## src/rtl/uart_tx_serializer.sv

```systemverilog
// uart_tx_serializer: byte-wide UART transmitter.
// Accepts a one-cycle TX_start pulse in IDLE and sends TX_data LSB-first as a
// start bit, DATA_BITS data bits, an optional parity bit and STOP_BITS stop bits.
// Ports:
//   clk       system clock, rising edge
//   rst       asynchronous reset, active-low
//   TX_start  send request, only honoured in IDLE
//   TX_data   payload, captured on the accepting edge
//   TX_busy   high for the whole frame (registered)
//   TX_done   one-cycle pulse on the cycle TX_busy falls (registered)
//   tx_line   serial output, idles high (registered)
module uart_tx_serializer #(
    parameter int unsigned CLKS_PER_BIT = 434,
    parameter int unsigned DATA_BITS    = 8,
    parameter int unsigned PARITY_EN    = 0,
    parameter int unsigned PARITY_ODD   = 0,
    parameter int unsigned STOP_BITS    = 1
) (
    input  logic                 clk,
    input  logic                 rst,
    input  logic                 TX_start,
    input  logic [DATA_BITS-1:0] TX_data,
    output logic                 TX_busy,
    output logic                 TX_done,
    output logic                 tx_line
);

    localparam int unsigned BAUD_W = $clog2(CLKS_PER_BIT);
    localparam int unsigned BIT_W  = $clog2(DATA_BITS);

    localparam logic [BAUD_W-1:0] BAUD_LAST = BAUD_W'(CLKS_PER_BIT - 1);
    localparam logic [BIT_W-1:0]  DATA_LAST = BIT_W'(DATA_BITS - 1);
    localparam logic [BIT_W-1:0]  STOP_LAST = BIT_W'(STOP_BITS - 1);

    typedef enum logic [2:0] {
        IDLE   = 3'd0,
        START  = 3'd1,
        DATA   = 3'd2,
        PARITY = 3'd3,
        STOP   = 3'd4
    } state_t;

    state_t               state_q, state_d;
    logic [BAUD_W-1:0]    baud_q,  baud_d;
    logic [BIT_W-1:0]     bit_q,   bit_d;
    logic [DATA_BITS-1:0] shreg_q, shreg_d;
    logic                 par_q,   par_d;
    logic                 busy_q,  busy_d;
    logic                 done_q,  done_d;
    logic                 line_q,  line_d;
    logic                 baud_tick;

    assign TX_busy = busy_q;
    assign TX_done = done_q;
    assign tx_line = line_q;

    // Last cycle of the current bit period.
    assign baud_tick = (baud_q == BAUD_LAST);

    // Next-state and next-output logic; every output is taken from a register.
    always_comb begin
        state_d = state_q;
        baud_d  = baud_q;
        bit_d   = bit_q;
        shreg_d = shreg_q;
        par_d   = par_q;
        busy_d  = busy_q;
        done_d  = 1'b0;
        line_d  = line_q;

        if (state_q != IDLE) begin
            baud_d = baud_tick ? '0 : baud_q + BAUD_W'(1);
        end

        case (state_q)
            IDLE: begin
                baud_d = '0;
                bit_d  = '0;
                line_d = 1'b1;
                if (TX_start) begin
                    state_d = START;
                    shreg_d = TX_data;
                    // Parity is fixed at capture so later TX_data changes cannot leak in.
                    par_d   = (^TX_data) ^ 1'(PARITY_ODD);
                    busy_d  = 1'b1;
                    line_d  = 1'b0;
                end
            end

            START: begin
                if (baud_tick) begin
                    state_d = DATA;
                    bit_d   = '0;
                    line_d  = shreg_q[0];
                    shreg_d = shreg_q >> 1;
                end
            end

            DATA: begin
                if (baud_tick) begin
                    if (bit_q == DATA_LAST) begin
                        bit_d = '0;
                        if (PARITY_EN != 0) begin
                            state_d = PARITY;
                            line_d  = par_q;
                        end else begin
                            state_d = STOP;
                            line_d  = 1'b1;
                        end
                    end else begin
                        bit_d   = bit_q + BIT_W'(1);
                        line_d  = shreg_q[0];
                        shreg_d = shreg_q >> 1;
                    end
                end
            end

            PARITY: begin
                if (baud_tick) begin
                    state_d = STOP;
                    bit_d   = '0;
                    line_d  = 1'b1;
                end
            end

            STOP: begin
                line_d = 1'b1;
                if (baud_tick) begin
                    if (bit_q == STOP_LAST) begin
                        state_d = IDLE;
                        bit_d   = '0;
                        busy_d  = 1'b0;
                        done_d  = 1'b1;
                    end else begin
                        bit_d = bit_q + BIT_W'(1);
                    end
                end
            end

            default: begin
                state_d = IDLE;
                baud_d  = '0;
                bit_d   = '0;
                busy_d  = 1'b0;
                line_d  = 1'b1;
            end
        endcase
    end

    // State and output registers; reset abandons any frame in flight.
    always_ff @(posedge clk or negedge rst) begin
        if (!rst) begin
            state_q <= IDLE;
            baud_q  <= '0;
            bit_q   <= '0;
            shreg_q <= '0;
            par_q   <= 1'b0;
            busy_q  <= 1'b0;
            done_q  <= 1'b0;
            line_q  <= 1'b1;
        end else begin
            state_q <= state_d;
            baud_q  <= baud_d;
            bit_q   <= bit_d;
            shreg_q <= shreg_d;
            par_q   <= par_d;
            busy_q  <= busy_d;
            done_q  <= done_d;
            line_q  <= line_d;
        end
    end

endmodule
```

## config.mk

```make
export PLATFORM = asap7
export DESIGN_NAME = uart_tx_serializer
export DESIGN_NICKNAME = d
export VERILOG_FILES = /design/src/rtl/uart_tx_serializer.sv
export SDC_FILE = /design/constraint.sdc
export NUM_CORES = 1
export LEC_CHECK = 0
export CAP_MARGIN = 15
export CORE_MARGIN = 1
export CORE_UTILIZATION = 60
export CORNER = BC
export CTS_CLUSTER_DIAMETER = 30
export CTS_CLUSTER_SIZE = 20
export DETAILED_ROUTE_END_ITERATION = 8
export DONT_BUFFER_PORTS = 1
export PLACE_DENSITY_LB_ADDON = 0.12
export SKIP_LAST_GASP = 1
export SLEW_MARGIN = 0
export SYNTH_ARGS = -nofsm -noshare
export SYNTH_HDL_FRONTEND = slang
export SYNTH_SLANG_ARGS = --single-unit
```

## constraint.sdc

```tcl
# times in ps, capacitances in fF
create_clock -name clk -period 240 [get_ports clk]
set_input_delay 48 -clock clk [delete_from_list [all_inputs] [get_ports clk]]
set_output_delay 48 -clock clk [all_outputs]
set_load 0.5 [all_outputs]
```

# After elaboration in Yosys (flattened, before gate mapping)
# Index checks and enable logic that the tools add are counted.
[word_totals]
ff_bits = 26
latch_bits = 0
ram_bits = 0
rom_bits = 0
wordCells = 73
memories = 0
[op_classes]
n_addsub = 2
multipliers = 0
div_mod_pow = 0
order_cmp = 0
eq_ne = 16
shift = 0
mux = 35
n_bitwise = 1
reduce_logical = 12
[op_table]
columns = ["operator", "count"]
rows = [
  ["$mux 3", 12],
  ["$mux 8", 4],
  ["$mux 9", 3],
  ["$pmux 8 s3", 1],
  ["$ne 2x2->1 const B", 8],
  ["$pmux 3 s5", 1],
  ["$mux 1", 11],
  ["$add 9x1->9 const B", 1],
  ["$eq 9x9->1 const B", 1],
  ["$pmux 3 s3", 1],
  ["$reduce_and 7->1", 1],
  ["$eq 3x2->1 const B", 2],
  ["$eq 3x3->1 const B", 2],
  ["$logic_not 3->1", 2],
  ["$reduce_and 3->1", 2],
  ["$reduce_bool 3->1", 2],
  ["$reduce_and 5->1", 1],
  ["$ne 2x1->1 const B", 2],
  ["$pmux 1 s4", 1],
  ["$reduce_and 4->1", 1],
  ["$reduce_or 4->1", 1],
  ["$add 3x1->3 const B", 1],
  ["$eq 3x1->1 const B", 1],
  ["$pmux 1 s3", 1],
  ["other kinds (3)", 3],
]

# Depth between registers and ports, before layout
# Gate-level depths: netlist of run 1.
[depth]
ltp_word = 4
ltp_mapped = 7

# Worst setup path before layout of run 1
# No wires, ideal clock.
[synth_path]
kind = "register to register"
startpoint = "register baud_q[0]"
endpoint = "register baud_q[8]"
setup_time_ps = 14.5
t_arrival_ps = 183.7
path_slack_ps = 41.8
path_stages_with_launch = 6
n_path_buf = 0
synth_period_minus_slack_ps = 198.2
path_cell_list = "DFFASRHQNx1 -> OR4x2 -> OR4x1 -> OR2x2 -> XOR2x2 -> AND2x4"
[synth_via]
elab_chain_len = 4
word_cells_on_any_way = 5
classes_between = "1 x add/sub; 1 x eq/ne; 3 x mux"
[synth_rtl]
columns = ["item", "line_no", "source"]
rows = [
  ["start: declaration", "44", "logic [BAUD_W-1:0] baud_q, baud_d;"],
  ["start signal: assignment", "163", "baud_q <= baud_d;"],
  ["$add 9x1->9 / $eq 9x9->1 (equally long branches)", "72, 58", ""],
  ["$mux 9 *", "72", "baud_d = baud_tick ? '0 : baud_q + BAUD_W'(1);"],
  ["$mux 9 *", "71", "if (state_q != IDLE) begin"],
  ["$mux 9 *", "75", "case (state_q)"],
  ["named net baud_d[8]", "44", ""],
]
# The timed path passes the listed nets; every way through them passes the cells marked *. The select of a mux whose other input is x is not followed.
# A chain may end at the register's enable or synchronous reset.

# Final worst setup path of run 1
# Ends and elaborated chain as after synthesis.

==> flow_summary.toml, run 1 <==
[outcome]
status = "finished, final reports clean"

[global_route]
grt_pass1_wl_um = 575
track_usage_pct = 6.73
grt_start_max_net_pins = 27
grt-ovfl-total = 0
first_global_vias = 1309

[synthesis]
netlist_area_um2 = 21.9
yosysTopAreaCell = "DFFASRHQNx1"
synthFlopType = "DFFASRHQNx1"
yosysMostFrequentCell = "DFFASRHQNx1"
avgSynthCellArea_um2 = 0.146
netlist.area_leader.share_pct = 45.1
ys_seq_area_share_pct = 45.1
ys_types = 34
synth_area_leaders = "DFFASRHQNx1 45%, OA21x2 6.1%, AO21x1 4.8%"
netlist_top_cells_count = "26 x DFFASRHQNx1, 13 x INVx1, 13 x OA21x2, 12 x AO21x1, 9 x NOR2x1"
ys_ff_latch = 26
synthArstFlopShare_pct = 100
yosysWarnings = 1
syn_inst = 150

[die]
start_util_pct = 61.4
core_region_area_um2 = 35.6
die_area_um2 = 64.6
die_h_um = 8.04
fp-row-count = 22
ios = 14
fp.dieW_um = 8.04

[timing]
achievable-frequency_ghz = 4.75
fin_tns_setup_ps = 0
setup_violations = 0
slew_violations = 0
hold_ws_ps = 18.0
fin_crit_ps = 211
fin_crit_sh_pct = 87.8
rsz0062_at_grt = "false"
maxSlewHeadroom_pct = 73.8
hold_viol_final = 0
skew_ps = 3.20
worstMarginPinSlew_ps = 83.7

[cts]
clockRootBuffer = "BUFx2"
cts_tree = "built"
numCtsBuffers = 3
clock_sinks = 26
cts.clk_slew.worst_paths_ps = 31
clock_latency_ps = 37
post_cts_resized = 0
clock_path_buffers = 2
h-tree-depth = 1

[route]
wl_um = 339
vias_per_cell = 6.43
drc_errors = 0
wire_per_inst_um = 1.54
drtIter0Drc = 12
dr.pass1.iters = 2
wl_m3_um = 176
m2Wirelength_um = 124
dr_wl_m4_um = 28
drtAntennaViolNets = 0
vias = 1414

[layout]
final_net_count = 188
stdcell_count = 220
nFillCells = 167
syn2layout_area_growth_pct = 10.7
fin_util_pct = 68.0
diodes = 0
drive_gt1_share_pct = 27.8

[worst_setup_path]
path_class = "flip-flop to flip-flop"
cp.required_ps = 265
arrival_ps = 236
critPathMaxStageDelay_ps = 61
critPathSlowestCell = "DFFASRHQNx1"
crit_fanout = 6
critPathTopFamily = "simple AND/OR/NAND/NOR gates"
start_kind = "flip-flop"
path_cells = "OR4x2, OR4x1, OR2x2, XOR2x2, AND2x4"
crit_buf_inv = 0
endpoint_kind = "flip-flop"

[power]
total_power_uw = 858
switching_share_pct = 43.2
clkPwrFrac_pct = 9.8
switching_power_uw = 371
cell_internal_pwr_uw = 487
peakVddDrop_uv = 10100
combPwrFrac_pct = 59.4
p_leak_uw = 0.0117
powerDensity_nw_per_um2 = 35400
p_seq_share_pct = 30.8

[placed_design]
dp.cells = 215
gp_congestion = 0.470
dpl.hpwl_um = 251
port_buffers = 0

[min_path]
min_path_type = "input pin to asynchronous set/reset pin"

[flow_run]
cap_violations = 0
-- worst paths after layout --
check                      cells past startpoint        from          to  slack, ps
max                                            5   baud_q[0]   baud_q[8]         29
min reg2reg                                    1  shreg_q[7]  shreg_q[7]         40
min in group clk                               3  TX_data[3]  shreg_q[3]         19
max in group asynchronous                      1         rst     tx_line        183
max reg2reg                                    5   baud_q[0]   baud_q[8]         29
min                                            1         rst  shreg_q[0]         18
-- flip-flops by register name, summed over array words and instances, names as in the netlist --
name	cells
TX_busy	1
TX_done	1
baud_q	9
bit_q	3
shreg_q	8
state_q	3
tx_line	1
-- cell type report --
class / count / area (um^2) / area share [%]
Inverter: 14 / 0.627 / 2.59
Clock buffer: 4 / 0.394 / 1.63
Timing Repair Buffer: 2 / 0.160 / 0.663
Tap cell: 44 / 1.28 / 5.30
Sequential cell: 26 / 9.86 / 40.7
Multi-Input combinational cell: 104 / 10.7 / 44.4
Tie cell: 26 / 1.14 / 4.70
-- layout by cell type (no fill, tap or decap), types with 2 or more instances in the layout --
cell and n:
AND2x2 8, AND2x4 3, AND3x1 8, AND4x1 4
AND5x1 2, AO21x1 12, AO21x2 2, AOI21x1 7
BUFx2 4, DFFASRHQNx1 26, INVx1 13, NAND2x1 8
NOR2x1 9, OA211x2 2, OA21x2 13, OAI21x1 4
OR2x2 3, OR3x1 4, TIEHIx1 26, XOR2x2 4
-- cells by family (layout without fill, tap and decap cells) --
logic type	Yosys count	count (layout)	synth area share [%]
AOI/OAI and AO/OA	42	42	19.9
xor gates and xnor gates	5	5	3.67
buffers and inverters	19	20	5.60
DFF	26	26	45.1
other	1	26	0.200
and+or+nand+nor	57	57	25.5
-- power by group through the flow --
| stage | Clock, uW | Combinational, uW | Sequential [uW] |
|---|---|---|---|
| final | 83.8 | 510 | 264 |
| after detailed placement | 0 | 505 | 269 |
| after global placement | 0 | 499 | 267 |
| after floorplan | 0 | 519 | 250 |
| after CTS | 84.8 | 510 | 264 |
| after global routing | 88.1 | 534 | 268 |
-- per-layer routing --
layer	share of wire [%]	track usage, %	vias up
M7	0	0	-
M6	0	0	0
M5	2.7	2.51	0
M4	8.3	1.51	12
M3	52	14.1	100
M2	37	14.8	763
M1	-	-	539
-- per-stage QoR --
step | area, um^2 | setup WS, ps
after floorplan | 23.0 | 41.8
after CTS | 24.2 | 29.1
final | 24.2 | 29.3
after global routing | 24.2 | 24.0
after detailed placement | 23.7 | 34.7
after global placement | 23.7 | 38.8
-- worst reg2reg max path, stage by stage, from the launching register on --
cell and delay [ps]:
DFFASRHQNx1 61, OR4x2 44, OR4x1 35, OR2x2 22, XOR2x2 25, AND2x4 13
-- what timing repair did --
action                                 CTS  global route
hold buffers                             1             0
endpoints found under the hold margin   26             0
setup endpoints to repair                0             0
setup buffers                            0             0
Power figures use the tool's default switching activity.
==> run 2: changes to the inputs <==
Settings changed: BUFFER_PORTS_ARGS set to -buffer_cell BUFx2_ASAP7_75t_R, CELL_PAD_IN_SITES_DETAIL_PLACEMENT set to 1, CELL_PAD_IN_SITES_GLOBAL_PLACEMENT set to 2, CORE_UTILIZATION 60 to 41, DONT_BUFFER_PORTS 1 to unset.
==> flow_summary.toml, run 2 (same netlist as run 1, synthesis figures left out) <==
[power]
p_leak_uw = 0.0123
powerDensity_nw_per_um2 = 34600
peakVddDrop_uv = 6730

[timing]
hold_viol_final = 0
achievable-frequency_ghz = 4.83
maxSlewHeadroom_pct = 72.8
setup_violations = 0
skew_ps = 5.32
worstMarginPinSlew_ps = 87.0
fin_tns_setup_ps = 0
rsz0062_at_grt = "false"
slew_violations = 0
fin_crit_sh_pct = 86.2
fin_crit_ps = 207

[worst_setup_path]
cp.required_ps = 270
reg2reg_depth = 5
critPathMaxStageDelay_ps = 61
path_cells = "OR4x2, OR4x1, OR2x2, XOR2x2, AND2x4"
arrival_ps = 237
cp.depth = 5
critPathTopFamily = "simple AND/OR/NAND/NOR gates"
timing.rr.start = "baud_q[1]"
start_kind = "flip-flop"
path_class = "flip-flop to flip-flop"
endpoint_kind = "flip-flop"
crit_buf_inv = 0
critPathSlowestCell = "DFFASRHQNx1"
regToRegSetupSlack_ps = 33
rr_endpoint = "baud_q[8]"
crit_fanout = 5

[die]
core_region_area_um2 = 50.8
fp-row-count = 26
die_area_um2 = 86.5
die_h_um = 9.30
ios = 14
start_util_pct = 43.1
fp.dieW_um = 9.30

[layout]
final_cell_mix = "26 x DFFASRHQNx1, 26 x TIEHIx1, 16 x BUFx2, 13 x INVx1, 13 x OA21x2"
top_regs = "baud_q (9), shreg_q (8)"
syn2layout_area_growth_pct = 16.1
regArea_um2 = 9.86
drive_gt1_share_pct = 32.8
final_net_count = 201
regMostFlops = "baud_q"
largest_reg_flops = 9
stdcell_count = 241
multi_input_area_um2 = 10.7
nFillCells = 343
diodes = 0

[route]
dr.pass1.iters = 3
drtAntennaViolNets = 0
wire_per_inst_um = 1.61
wl_um = 388
drc_errors = 0
vias = 1459
drtIter0Drc = 11
vias_per_cell = 6.05

[global_route]
first_global_vias = 1430
grt_pass1_wl_um = 650
track_usage_pct = 5.80
grt-ovfl-total = 0
grt_start_max_net_pins = 27

[cts]
cts_tree = "built"
numCtsBuffers = 3
clock_path_buffers = 2
cts_setup_buffers = 0
clock_sinks = 26
cts.clk_slew.worst_paths_ps = 36
post_cts_resized = 0
clock_latency_ps = 39
clockRootBuffer = "BUFx2"
h-tree-depth = 1
cts_hold_buf = 0

[placed_design]
port_buffers = 13
dpl.hpwl_um = 294
dp.cells = 237
gp_congestion = 0.533

[flow_run]
cap_violations = 0

[outcome]
status = "finished, final reports clean"

[min_path]
min_path_type = "input pin to asynchronous set/reset pin"
==> run 2: how the worst max path moves through the flow <==
stage	startpoint	endpoint	slack, ps
4_1_cts	baud_q[1]	baud_q[8]	35
3_5_place_dp	baud_q[1]	baud_q[8]	37
6_report	baud_q[1]	baud_q[8]	33
3_3_place_gp	baud_q[1]	baud_q[8]	39
2_1_floorplan	baud_q[0]	baud_q[8]	42
5_1_grt	state_q[0]	shreg_q[7]	28
==> run 2: cell type report <==
cell class / count / area share (%)
multi-input combinational: 104 / 42.3
sequential: 26 / 38.8
tap: 52 / 5.97
tie: 26 / 4.48
timing repair buffer: 15 / 4.42
inverter: 14 / 2.47
clock buffer: 4 / 1.55
==> run 2: metrics by stage <==
| stage | total power [uW] | setup slack, ps | utilization (%) | hold slack (ps) | instance area [um^2] |
|---|---|---|---|---|---|
| after floorplan | 769 | 41.8 | - | 22.2 | 23.0 |
| after global placement | 791 | 39.4 | 49.2 | 38.1 | 25.0 |
| after detailed placement | 798 | 37.3 | 49.2 | 38.7 | 25.0 |
| after CTS | 883 | 34.6 | 50.0 | 16.8 | 25.4 |
| after global routing | 915 | 27.7 | 50.0 | 17.4 | 25.4 |
| final | 878 | 33.1 | 50.0 | 16.8 | 25.4 |
==> run 2: where the power goes <==
part	switching (uW)	internal [uW]
logic	283	249
registers	47.2	213
clock network	49.9	36.0
total	380	498
==> run 2: layer usage <==
layer / GRT usage, % / part of all wire [%] / wire, um / up-vias
M1: - / - / - / 565
M5: 1.96 / 3.1 / 12 / 0
M4: 1.36 / 5.2 / 20 / 13
M6: 0 / 0 / 0 / 0
M3: 12.2 / 52 / 203 / 64
M7: 0 / 0 / 0 / -
M2: 12.6 / 39 / 151 / 817
==> run 3: changes to the inputs <==
Clock period 240 ps to 205 ps, I/O delays scaled along.
==> flow_summary.toml, run 3 (same netlist as run 1, synthesis figures left out) <==
[worst_setup_path]
cp.required_ps = 233
critPathCapture = "state_q[2]"
critPathTopFamily = "flip-flops"
timing.rr.start = "state_q[1]"
cpMostUsedCell = "OA21x2"
regToRegSetupSlack_ps = 8
rr_endpoint = "state_q[2]"
crit_start = "state_q[1]"
cp.depth = 5
path_class = "flip-flop to flip-flop"
endpoint_kind = "flip-flop"
crit_buf_inv = 0
critPathSlowestCell = "DFFASRHQNx1"
critPathMaxStageDelay_ps = 67
reg2reg_depth = 5
crit_fanout = 12
start_kind = "flip-flop"
path_cells = "AND2x4, XNOR2x2, OA21x2, OA21x2, AO21x2"
arrival_ps = 225

[cts]
cts_setup_buffers = 0
numCtsBuffers = 3
clockRootBuffer = "BUFx2"
clock_latency_ps = 37
cts_hold_buf = 0
clock_path_buffers = 2
clock_sinks = 26
post_cts_resized = 0
cts_tree = "built"
cts.clk_slew.worst_paths_ps = 32
h-tree-depth = 1

[power]
total_power_uw = 1050
peakVddDrop_uv = 9520
powerDensity_nw_per_um2 = 40600
p_leak_uw = 0.0130

[outcome]
status = "finished, final reports clean"

[route]
drtIter0Drc = 63
vias = 1488
drtAntennaViolNets = 0
wire_per_inst_um = 1.60
vias_per_cell = 6.02
wl_um = 395
drc_errors = 0
dr.pass1.iters = 3

[timing]
rsz0062_at_grt = "false"
skew_ps = 3.41
finalWorstSetupSlack_ps = 7.60
hold_viol_final = 0
fin_crit_ps = 197
fin_tns_setup_ps = 0
setup_violations = 0
worstMarginPinSlew_ps = 88.7
slew_violations = 0
achievable-frequency_ghz = 5.07
fin_crit_sh_pct = 96.3
maxSlewHeadroom_pct = 72.3

[layout]
fin_util_pct = 51.0
largest_reg_flops = 9
final_net_count = 207
top_regs = "baud_q (9), shreg_q (8)"
nFillCells = 357
multi_input_area_um2 = 10.7
syn2layout_area_growth_pct = 18.5
regArea_um2 = 9.86
final_cell_mix = "26 x DFFASRHQNx1, 26 x TIEHIx1, 16 x BUFx2, 13 x INVx1, 13 x OA21x2"
regMostFlops = "baud_q"
drive_gt1_share_pct = 34.9
diodes = 0

[placed_design]
gp_congestion = 0.494
dp_slack_ps = 11.4
port_buffers = 13
dpl.hpwl_um = 299

[die]
fp.dieW_um = 9.30
ios = 14
fp-row-count = 26
die_area_um2 = 86.5
die_h_um = 9.30
start_util_pct = 43.1
core_region_area_um2 = 50.8

[global_route]
grt_start_max_net_pins = 27
grt-ovfl-total = 0
first_global_vias = 1499
grt_pass1_wl_um = 667
track_usage_pct = 5.96

[flow_run]
cap_violations = 0

[min_path]
min_path_type = "input pin to asynchronous set/reset pin"
run 3: worst reg2reg max path: cells and delay by family (launching register included):
family,cells,stage delay (ps)
xor+xnor,1,28
simple gates,1,26
flops,1,67
compound gates,3,68
run 3: how the worst min path moves through the flow:
stage	from	endpoint	slack, ps
after floorplan	rst	tx_line	15
after global placement	shreg_q[7]	shreg_q[7]	38
after detailed placement	shreg_q[7]	shreg_q[7]	38
after CTS	rst	shreg_q[3]	12
after global routing	rst	shreg_q[3]	11
final	rst	shreg_q[3]	11
run 3: per-stage QoR:
stage / instance area, um^2 / hold WS (ps) / cells
after floorplan: 23.0 / 15.2 / 175
after global placement: 25.5 / 38.2 / 243
after detailed placement: 25.5 / 38.3 / 243
after CTS: 25.9 / 12.0 / 247
after global routing: 25.9 / 11.5 / 247
final: 25.9 / 10.7 / 247
run 3: layout make-up:
type	instances	area share (%)
well taps	52	5.85
clock buffers	4	1.52
multi-input cells	104	41.5
inverters	14	2.42
tie cells	26	4.39
repair buffers	21	6.36
flip-flops and latches	26	38.0
run 3: report_power, final:
| part | leakage [uW] | switching (uW) | total, uW | internal (uW) |
|---|---|---|---|---|
| registers | 0.00290 | 47.0 | 296 | 249 |
| logic | 0.00978 | 347 | 657 | 310 |
| clock network | 0.000283 | 57.6 | 99.8 | 42.1 |
| total | 0.0130 | 452 | 1050 | 601 |
run 3: routing by layer:
| layer | GRT usage (%) | wire length [um] | vias to the layer above |
|---|---|---|---|
| M1 | - | - | 577 |
| M2 | 13.1 | 157 | 850 |
| M3 | 12.6 | 206 | 49 |
| M4 | 1.17 | 18 | 12 |
| M5 | 2.06 | 12 | 0 |
| M6 | 0 | 0 | 0 |
| M7 | 0 | 0 | - |
